`src/rtl/fifo_access_sched_if.sv`:
```
// -----------------------------------------------------------------------------
// fifo_access_sched_if
//   Signal bundle between the FIFO access scheduler and its surroundings: two
//   write requesters, the FIFO core's write/read ports and flags, and the
//   single read-data consumer.
//
//   modport master : the scheduler's view (drives readies, FIFO strobes,
//                    write data, consumer data and last_grant).
//   modport slave  : the environment's view (requesters, FIFO core, consumer).
//
//   Parameter WIDTH must match the WIDTH of the scheduler bound to it.
// -----------------------------------------------------------------------------
interface fifo_access_sched_if #(
    parameter int WIDTH = 4
);
    // Requesters
    logic             req0_valid;
    logic [WIDTH-1:0] req0_data;
    logic             req0_ready;
    logic             req1_valid;
    logic [WIDTH-1:0] req1_data;
    logic             req1_ready;

    // FIFO core
    logic             fifo_full;
    logic             fifo_empty;
    logic             fifo_wr_en;
    logic [WIDTH-1:0] fifo_wdata;
    logic             fifo_rd_en;
    logic [WIDTH-1:0] fifo_rdata;

    // Consumer
    logic             out_valid;
    logic [WIDTH-1:0] out_data;
    logic             out_ready;

    // Status
    logic             last_grant;

    modport master (
        input  req0_valid, req0_data, req1_valid, req1_data,
        output req0_ready, req1_ready,
        input  fifo_full, fifo_empty, fifo_rdata,
        output fifo_wr_en, fifo_wdata, fifo_rd_en,
        output out_valid, out_data,
        input  out_ready,
        output last_grant
    );

    modport slave (
        output req0_valid, req0_data, req1_valid, req1_data,
        input  req0_ready, req1_ready,
        output fifo_full, fifo_empty, fifo_rdata,
        input  fifo_wr_en, fifo_wdata, fifo_rd_en,
        input  out_valid, out_data,
        output out_ready,
        input  last_grant
    );
endinterface

```
`src/rtl/fifo_access_sched.sv`:
```
// -----------------------------------------------------------------------------
// fifo_access_sched
//   Access scheduler in front of a shared FIFO core, all on one clock.
//   - Write side: round-robin arbitration of two requesters onto the FIFO's
//     single write port, combinational within the cycle.
//   - Read side: a four-state FSM issues one-cycle read strobes, paced by a
//     down-counter so issues are at least RD_DIV cycles apart, and hands the
//     returned word to a consumer over valid/ready.
//
// Ports
//   clk    : system clock, rising edge
//   rst_n  : synchronous active-low reset
//   en     : global enable; low blocks new grants and new read issues
//   bus    : fifo_access_sched_if.master (requesters, FIFO core, consumer,
//            last_grant)
// -----------------------------------------------------------------------------
module fifo_access_sched #(
    parameter int WIDTH  = 4,
    parameter int RD_DIV = 4   // >= 2
) (
    input  logic                        clk,
    input  logic                        rst_n,
    input  logic                        en,
    fifo_access_sched_if.master         bus
);

    localparam int                PACE_W      = $clog2(RD_DIV);
    localparam logic [PACE_W-1:0] PACE_RELOAD = PACE_W'(RD_DIV - 1);

    typedef enum logic [1:0] {
        R_IDLE,
        R_ISSUE,
        R_CAPT,
        R_HOLD
    } rd_state_e;

    // -------------------------------------------------------------------------
    // Write arbitration
    // -------------------------------------------------------------------------
    logic gnt0;
    logic gnt1;
    logic last_grant_q;
    logic last_grant_d;

    always_comb begin
        // NOTE: every combinational output gets a default first so no path
        // leaves it unassigned and no latch is inferred.
        gnt0         = 1'b0;
        gnt1         = 1'b0;
        last_grant_d = last_grant_q;

        // Gating with rst_n keeps the write strobe quiet while in reset.
        if (rst_n && en && !bus.fifo_full) begin
            if (bus.req0_valid && bus.req1_valid) begin
                // Contention: the requester that did not win last time goes.
                gnt0 = last_grant_q;
                gnt1 = !last_grant_q;
            end else begin
                gnt0 = bus.req0_valid;
                gnt1 = bus.req1_valid;
            end
        end

        if (gnt0) begin
            last_grant_d = 1'b0;
        end else if (gnt1) begin
            last_grant_d = 1'b1;
        end
    end

    assign bus.req0_ready = gnt0;
    assign bus.req1_ready = gnt1;
    assign bus.fifo_wr_en = gnt0 | gnt1;
    assign bus.fifo_wdata = gnt0 ? bus.req0_data :
                            gnt1 ? bus.req1_data : '0;
    assign bus.last_grant = last_grant_q;

    // -------------------------------------------------------------------------
    // Read pacing and read FSM
    // -------------------------------------------------------------------------
    rd_state_e         state_q;
    rd_state_e         state_d;
    logic [PACE_W-1:0] pace_q;
    logic [PACE_W-1:0] pace_d;
    logic              out_valid_q;
    logic              out_valid_d;
    logic [WIDTH-1:0]  out_data_q;
    logic [WIDTH-1:0]  out_data_d;
    logic              rd_en;

    always_comb begin
        state_d     = state_q;
        out_valid_d = out_valid_q;
        out_data_d  = out_data_q;
        pace_d      = (pace_q == '0) ? '0 : pace_q - PACE_W'(1);
        rd_en       = 1'b0;

        unique case (state_q)
            R_IDLE: begin
                // Empty and pace are re-evaluated here every cycle, so a read
                // is never issued into an empty FIFO.
                if (en && !bus.fifo_empty && pace_q == '0) begin
                    state_d = R_ISSUE;
                    // Loading on entry makes the counter read RD_DIV-1 during
                    // the strobe cycle, giving exactly RD_DIV cycles between
                    // back-to-back issues.
                    pace_d  = PACE_RELOAD;
                end
            end
            R_ISSUE: begin
                rd_en   = 1'b1;
                state_d = R_CAPT;
            end
            R_CAPT: begin
                // FIFO data is valid the cycle after the strobe.
                out_data_d  = bus.fifo_rdata;
                out_valid_d = 1'b1;
                state_d     = R_HOLD;
            end
            R_HOLD: begin
                if (bus.out_ready) begin
                    out_valid_d = 1'b0;
                    state_d     = R_IDLE;
                end
            end
            default: state_d = R_IDLE;
        endcase
    end

    // NOTE: state registers use non-blocking assignments so every flop samples
    // the pre-edge value of every other flop, independent of process order.
    always_ff @(posedge clk) begin
        if (!rst_n) begin
            last_grant_q <= 1'b1;
            state_q      <= R_IDLE;
            pace_q       <= '0;
            out_valid_q  <= 1'b0;
            out_data_q   <= '0;
        end else begin
            last_grant_q <= last_grant_d;
            state_q      <= state_d;
            pace_q       <= pace_d;
            out_valid_q  <= out_valid_d;
            out_data_q   <= out_data_d;
        end
    end

    // Gated with rst_n so a reset landing on the issue cycle does not pop data
    // that would then be discarded.
    assign bus.fifo_rd_en = rd_en & rst_n;
    assign bus.out_valid  = out_valid_q;
    assign bus.out_data   = out_data_q;

endmodule

```
`src/flat_wrapper.sv`:
```
// flat-port wrapper written by rule: the top's interface ports become plain ports
module fifo_access_sched_flat 
#(
    parameter int WIDTH  = 4,
    parameter int RD_DIV = 4          
)
  (clk, rst_n, en, bus_req0_valid, bus_req0_data, bus_req1_valid, bus_req1_data, bus_req0_ready, bus_req1_ready, bus_fifo_full, bus_fifo_empty, bus_fifo_rdata, bus_fifo_wr_en, bus_fifo_wdata, bus_fifo_rd_en, bus_out_valid, bus_out_data, bus_out_ready, bus_last_grant);
  fifo_access_sched_if #(.WIDTH(WIDTH)) bus_i ();
  input  logic clk;
  input  logic rst_n;
  input  logic en;
  input wire logic [$bits(bus_i.req0_valid)-1:0] bus_req0_valid;
  input wire logic [$bits(bus_i.req0_data)-1:0] bus_req0_data;
  input wire logic [$bits(bus_i.req1_valid)-1:0] bus_req1_valid;
  input wire logic [$bits(bus_i.req1_data)-1:0] bus_req1_data;
  output wire logic [$bits(bus_i.req0_ready)-1:0] bus_req0_ready;
  output wire logic [$bits(bus_i.req1_ready)-1:0] bus_req1_ready;
  input wire logic [$bits(bus_i.fifo_full)-1:0] bus_fifo_full;
  input wire logic [$bits(bus_i.fifo_empty)-1:0] bus_fifo_empty;
  input wire logic [$bits(bus_i.fifo_rdata)-1:0] bus_fifo_rdata;
  output wire logic [$bits(bus_i.fifo_wr_en)-1:0] bus_fifo_wr_en;
  output wire logic [$bits(bus_i.fifo_wdata)-1:0] bus_fifo_wdata;
  output wire logic [$bits(bus_i.fifo_rd_en)-1:0] bus_fifo_rd_en;
  output wire logic [$bits(bus_i.out_valid)-1:0] bus_out_valid;
  output wire logic [$bits(bus_i.out_data)-1:0] bus_out_data;
  input wire logic [$bits(bus_i.out_ready)-1:0] bus_out_ready;
  output wire logic [$bits(bus_i.last_grant)-1:0] bus_last_grant;
  assign bus_i.req0_valid = bus_req0_valid;
  assign bus_i.req0_data = bus_req0_data;
  assign bus_i.req1_valid = bus_req1_valid;
  assign bus_i.req1_data = bus_req1_data;
  assign bus_req0_ready = bus_i.req0_ready;
  assign bus_req1_ready = bus_i.req1_ready;
  assign bus_i.fifo_full = bus_fifo_full;
  assign bus_i.fifo_empty = bus_fifo_empty;
  assign bus_i.fifo_rdata = bus_fifo_rdata;
  assign bus_fifo_wr_en = bus_i.fifo_wr_en;
  assign bus_fifo_wdata = bus_i.fifo_wdata;
  assign bus_fifo_rd_en = bus_i.fifo_rd_en;
  assign bus_out_valid = bus_i.out_valid;
  assign bus_out_data = bus_i.out_data;
  assign bus_i.out_ready = bus_out_ready;
  assign bus_last_grant = bus_i.last_grant;
  fifo_access_sched #(.WIDTH(WIDTH), .RD_DIV(RD_DIV)) u_core (.clk(clk), .rst_n(rst_n), .en(en), .bus(bus_i));
endmodule
```
`config.mk`:
```
export PLATFORM = ihp-sg13g2
export DESIGN_NAME = fifo_access_sched_flat
export DESIGN_NICKNAME = d
export VERILOG_FILES = /design/src/rtl/fifo_access_sched_if.sv /design/src/rtl/fifo_access_sched.sv /design/src/flat_wrapper.sv
export SDC_FILE = /design/constraint.sdc
export NUM_CORES = 1
export LEC_CHECK = 0
export ABC_AREA = 1
export BUFFER_PORTS_ARGS = -buffer_cell sg13g2_buf_2
export CORE_MARGIN = 35
export CORE_UTILIZATION = 25
export DETAILED_ROUTE_END_ITERATION = 10
export PLACE_DENSITY = 0.53
export SLEW_MARGIN = 30
export SYNTH_ARGS = -nofsm -noshare
export SYNTH_HDL_FRONTEND = slang
export SYNTH_SLANG_ARGS = --single-unit
```
`constraint.sdc`:
```
create_clock -name clk -period 0.8 [get_ports clk]
set_clock_uncertainty 0.05 [all_clocks]
set_input_delay 0.04 -clock clk [delete_from_list [all_inputs] [get_ports clk]]
set_output_delay 0.04 -clock clk [all_outputs]
set_load 0.05 [all_outputs]
```
==> impl_metrics.env, run 1 <==
export IMPL_remaining_drc_errors=0
export IMPL_routed_via_density=4.42
export IMPL_dp_hpwl_mm=2.63
export IMPL_synthesis_area_um2=1000
export IMPL_track_usage_pct=2.44
export IMPL_ys_ff_latch=10
export IMPL_final_common_cell="buf_2"
export IMPL_antenna_found_initial=0
export IMPL_crit_family="flip-flops"
export IMPL_ys_types=16
export IMPL_numCtsBuffers=3
export IMPL_die_area_um2=17800
export IMPL_post_place_cells=119
export IMPL_tightestPinTransition_ns=0.123
export IMPL_synth_cells=74
export IMPL_violations="setup timing"
export IMPL_clkLatencyLatePin_ns=0.17
export IMPL_status="finished with violations"
export IMPL_clkTransAtPathRegs_ns=0.06
export IMPL_path_class="register to output pin"
export IMPL_cp_common_cell="nand2_2"
export IMPL_grt_pass1_wl_mm=4.50
export IMPL_drtIter0Drc=10
export IMPL_portBuffers=33
export IMPL_drt_wl_total_mm=3.30
export IMPL_die_h_um=133
export IMPL_drv_fanout=0
export IMPL_cts_buffer_depth=2
export IMPL_cts_tree="built"
export IMPL_wl_per_cell_um=23.4
export IMPL_grt_pass1_vias=617
export IMPL_finalSetupTns_ns=-0.665
export IMPL_grt_ovfl_total=0
export IMPL_power_density_nw_per_um2=653
export IMPL_slowest_delay_ns=0.22
export IMPL_hp_class="input port to register"
export IMPL_setup_viol=8
export IMPL_fin_area_um2=1810
export IMPL_endpoint_kind="output pin"
export IMPL_diodes=0
export IMPL_startpoint_type="register"
export IMPL_setup_ws_ns=-0.0969
export IMPL_grt_max_degree=9
export IMPL_die_width_um=133
export IMPL_fin_util_pct=47.7
export IMPL_cts_max_level=1
export IMPL_io_pins=34
export IMPL_routabilityCongestion=0.559
export IMPL_firstDrtPassIters=4
export IMPL_relSlewSlack_pct=95.1
export IMPL_ant_nets=0
export IMPL_critPathBufInv=3
export IMPL_syn_area_per_cell_um2=13.5
export IMPL_rows=16
export IMPL_nets=162
export IMPL_syn_to_final_growth_pct=81.0
export IMPL_max_cap_violations=0
export IMPL_placed_area_um2=1420
export IMPL_cp_data_required_time_ns=0.71
export IMPL_start_util_pct=26.3
export IMPL_layoutNonFillerInstCount=141
export IMPL_yosysSeqAreaShare_pct=48.9
export IMPL_max_freq_mhz=1110
export IMPL_worstPathArrival_ns=0.81
export IMPL_cts_sinks=10
export IMPL_ys_warn_count=1
export IMPL_cp_max_fo=5
export IMPL_num_vias=623
export IMPL_well_tap_count=0
export IMPL_layout_common_cells="buf_2 (29), buf_1 (16), nand2_2 (14), a21oi_1 (10), tiehi (10)"
export IMPL_final_min_clock_period_ns=0.897
export IMPL_final_layout_size_suffix_gt1_share_pct=47.5
export IMPL_rsz0062_at_grt="true"
export IMPL_cts_root_buf="buf_2"
export IMPL_period_share_pct=112
export IMPL_finalHoldViolations=0
export IMPL_fill_cells=244
export IMPL_leakage_nw=139
export IMPL_core_area_um2=3800
export IMPL_crit_path_cell_trace="inv_2 -> a21oi_2 -> nand2_2 -> inv_4 -> nand2_2 -> nand2_2 -> buf_8"
export IMPL_peakVddDrop_v=0.00769
export IMPL_slew_violations=0
export IMPL_cp_slowest_cell="dfrbpq_2"
cells in the mapped netlist:
library cell | instances | area, um2
dfrbpq_1 | 10 | 490
inv_2 | 3 | 21.8
nor2_1 | 2 | 14.5
nand2_2 | 3 | 32.7
nor2b_2 | 1 | 12.7
nor2_2 | 1 | 10.9
nor2b_1 | 1 | 9.07
a21oi_1 | 12 | 109
o21ai_1 | 4 | 36.3
inv_1 | 10 | 54.4
nand3_1 | 1 | 9.07
nor3_1 | 2 | 18.1
tiehi | 1 | 7.26
nand2b_1 | 1 | 9.07
nand2_1 | 20 | 145
inv_4 | 2 | 21.8
per-layer routing:
layer | wire length (um) | vias up | global-route usage (%)
Metal5 | 0 | - | 0
Metal4 | 19 | 0 | 0
Metal3 | 1660 | 6 | 4.27
Metal2 | 1620 | 259 | 5.60
Metal1 | - | 358 | -
worst min-delay path, cell delays in order:
cell and delay (ns):
buf_2 0.05, nor2b_1 0.04, nand3_1 0.05, a21oi_1 0.05
where the power goes:
part	internal, mW	total, mW	switching, mW
sequential	0.715	0.732	0.0164
clock	0.0888	0.203	0.114
combinational	0.113	0.248	0.136
total	0.917	1.18	0.266
worst paths after layout:
| kind | startpoint | to | slack (ns) | cells after the start |
|---|---|---|---|---|
| hold / removal | bus_fifo_empty | u_core.pace_q[0] | 0.04 | 4 |
| hold reg to reg | u_core.bus.out_valid | u_core.bus.out_valid | 0.27 | 2 |
| setup reg to reg | u_core.bus.last_grant | u_core.bus.last_grant | -0.06 | 8 |
| setup / recovery | u_core.bus.last_grant | bus_fifo_wdata[2] | -0.1 | 7 |
sequential cells by signal (all words and copies together), names as in the netlist:
name / flops
u_core.bus.out_data: 4
u_core.bus.last_grant: 1
u_core.pace_q: 2
u_core.state_q: 2
u_core.bus.out_valid: 1
final cells by class:
cell class	count	area, um2	area share (%)
multi-input combinational	48	464	25.6
sequential	10	495	27.3
tie	10	72.6	4.00
clock buffer	4	34.5	1.90
inverter	15	102	5.61
timing repair buffer	54	644	35.5
repair_timing:
action	4_1_cts	5_1_grt
setup endpoints to repair	8	12
hold buffers	4	0
setup buffers	11	5
endpoints found under the hold margin	4	0
pin swaps	3	2
resized for setup	23	8
through the flow:
step	hold WS (ns)	total power, mW	setup slack, ns
final	0.0412	1.18	-0.0969
after detailed placement	0.158	0.941	0.0253
after CTS	0.0351	1.18	-0.0896
after global placement	0.155	0.938	0.0520
after global routing	0.0308	1.24	-0.183
after floorplan	0.0590	0.856	-0.00714
kinds of logic after synthesis:
| family | after synthesis | share of synthesized area (%) |
|---|---|---|
| simple gates | 32 | 26.1 |
| compound gates | 16 | 14.5 |
| buf+inv | 15 | 9.78 |
| flops | 10 | 48.9 |
| other cells | 1 | 0.725 |
Power figures use the tool's default switching activity.
==> run 2, diff against run 1 <==
Settings changed: BUFFER_PORTS_ARGS -buffer_cell sg13g2_buf_2 to -buffer_cell sg13g2_buf_4.
==> impl_metrics.env, run 2 (synthesis gave the netlist of run 1 again) <==
export IMPL_status="finished with violations"
export IMPL_violations="setup timing"
export IMPL_diodes=0
export IMPL_endpoint_kind="output pin"
export IMPL_reg2reg_from="u_core.bus.last_grant"
export IMPL_firstDrtPassIters=2
export IMPL_setup_ws_ns=-0.0695
export IMPL_drt_wl_total_mm=3.17
export IMPL_portBuffers=33
export IMPL_numCtsBuffers=3
export IMPL_final_layout_size_suffix_gt1_share_pct=48.5
export IMPL_io_pins=34
export IMPL_die_width_um=133
export IMPL_max_cap_violations=0
export IMPL_rows=16
export IMPL_cp_data_required_time_ns=0.71
export IMPL_period_share_pct=109
export IMPL_syn_to_final_growth_pct=88.0
export IMPL_cts_max_level=1
export IMPL_startpoint_type="register"
export IMPL_antenna_found_initial=0
export IMPL_rrSetupSlack_ns=0.01
export IMPL_setup_viol=6
export IMPL_well_tap_count=0
export IMPL_drtIter0Drc=16
export IMPL_grt_max_degree=9
export IMPL_reg2reg_to="u_core.bus.last_grant"
export IMPL_tightestPinTransition_ns=0.117
export IMPL_clkLatencyLatePin_ns=0.16
export IMPL_ant_nets=0
export IMPL_min_delay_start="bus_out_ready"
export IMPL_nets=155
export IMPL_drv_fanout=0
export IMPL_routed_via_density=4.40
export IMPL_largest_reg_flops=4
export IMPL_crit_path_cell_trace="inv_2 -> a21oi_2 -> nand2_2 -> inv_4 -> nand2_2 -> nand2_2 -> buf_8"
export IMPL_finalHoldViolations=0
export IMPL_grt_ovfl_total=0
export IMPL_leakage_nw=134
export IMPL_r2r_cells=7
export IMPL_final_min_clock_period_ns=0.870
export IMPL_worstPathArrival_ns=0.78
export IMPL_track_usage_pct=2.41
export IMPL_path_class="register to output pin"
export IMPL_clkTransAtPathRegs_ns=0.06
export IMPL_dp_hpwl_mm=2.68
export IMPL_hp_class="input port to register"
export IMPL_grt_pass1_vias=656
export IMPL_fin_util_pct=49.5
export IMPL_cp_slowest_cell="dfrbpq_2"
export IMPL_place_ws_ns=0.0515
export IMPL_remaining_drc_errors=0
export IMPL_slowest_delay_ns=0.22
export IMPL_die_area_um2=17800
export IMPL_max_freq_mhz=1150
export IMPL_routabilityCongestion=0.549
export IMPL_die_h_um=133
export IMPL_grt_pass1_wl_mm=4.56
export IMPL_start_util_pct=26.3
export IMPL_slew_violations=0
export IMPL_hold_depth=4
export IMPL_cts_root_buf="buf_2"
export IMPL_rsz0062_at_grt="true"
export IMPL_layoutNonFillerInstCount=134
export IMPL_core_area_um2=3800
export IMPL_wl_per_cell_um=23.6
export IMPL_num_vias=590
export IMPL_peakVddDrop_v=0.00582
export IMPL_min_to="u_core.state_q[0]"
export IMPL_cts_sinks=10
export IMPL_cts_buffer_depth=2
export IMPL_cp_common_cell="nand2_2"
export IMPL_post_place_cells=119
export IMPL_whs_ns=0.0586
export IMPL_layout_common_cells="buf_4 (27), nand2_2 (13), nand2_1 (10), a21oi_1 (10), tiehi (10)"
export IMPL_relSlewSlack_pct=95.3
export IMPL_cts_tree="built"
export IMPL_power_density_nw_per_um2=636
export IMPL_finalSetupTns_ns=-0.351
export IMPL_final_common_cell="buf_4"
export IMPL_cp_max_fo=5
[run 2: cell types whose count changed in the layout (fill, tap and decap cells not counted), sizes merged]
cell         change
buf              -8
dlygate4sd3      +1
[run 2: what timing repair did]
item / in CTS / in global routing
resized for setup: 15 / 3
pin swaps: 1 / 2
setup buffers: 5 / 2
hold buffers: 5 / 0
cloned: 0 / 0
hold endpoints to repair: 5 / 0
endpoints found under the setup margin: 8 / 9
[run 2: stage by stage]
stage	power, mW	area, um2
floorplan	0.856	1090
global placement	0.974	1600
detailed placement	0.977	1600
CTS	1.20	1840
global route	1.25	1880
finish	1.20	1880
[run 2: cell type report]
type,count,area [um2]
Inverter,15,99.8
Clock buffer,4,34.5
Sequential cell,10,495
Timing Repair Buffer,47,720
Tie cell,10,72.6
Multi-Input combinational cell,48,461
Fill cell,241,1920
[run 2: how the worst max path moves through the flow]
stage                                      from           endpoint  depth (start not counted)
after floorplan           u_core.bus.last_grant  bus_fifo_wdata[0]                          6
after global placement    u_core.bus.last_grant  bus_fifo_wdata[1]                          7
after detailed placement  u_core.bus.last_grant  bus_fifo_wdata[1]                          7
after CTS                 u_core.bus.last_grant  bus_fifo_wdata[1]                          7
after global routing      u_core.bus.last_grant  bus_fifo_wdata[3]                          7
final                     u_core.bus.last_grant  bus_fifo_wdata[3]                          7
[run 2: layer usage]
layer	part of all wire (%)	vias to the layer above	track usage, %	wire [um]
Metal5	0	-	0	0
Metal4	0	0	0	0
Metal3	53	0	4.31	1670
Metal2	47	243	5.45	1490
Metal1	-	347	-	-
[run 2: critical path: cells and delay by family (launching register included)]
kind	cells	cell delay, ns
DFF	1	0.22
buffers and inverters	3	0.18
and+or+nand+nor	3	0.16
AOI/OAI and AO/OA	1	0.06
[run 2: where the power goes]
| part | internal, mW | total, mW | switching [mW] |
|---|---|---|---|
| Combinational | 0.136 | 0.268 | 0.132 |
| Clock | 0.0887 | 0.198 | 0.109 |
| Sequential | 0.716 | 0.733 | 0.0172 |
| Total | 0.940 | 1.20 | 0.258 |
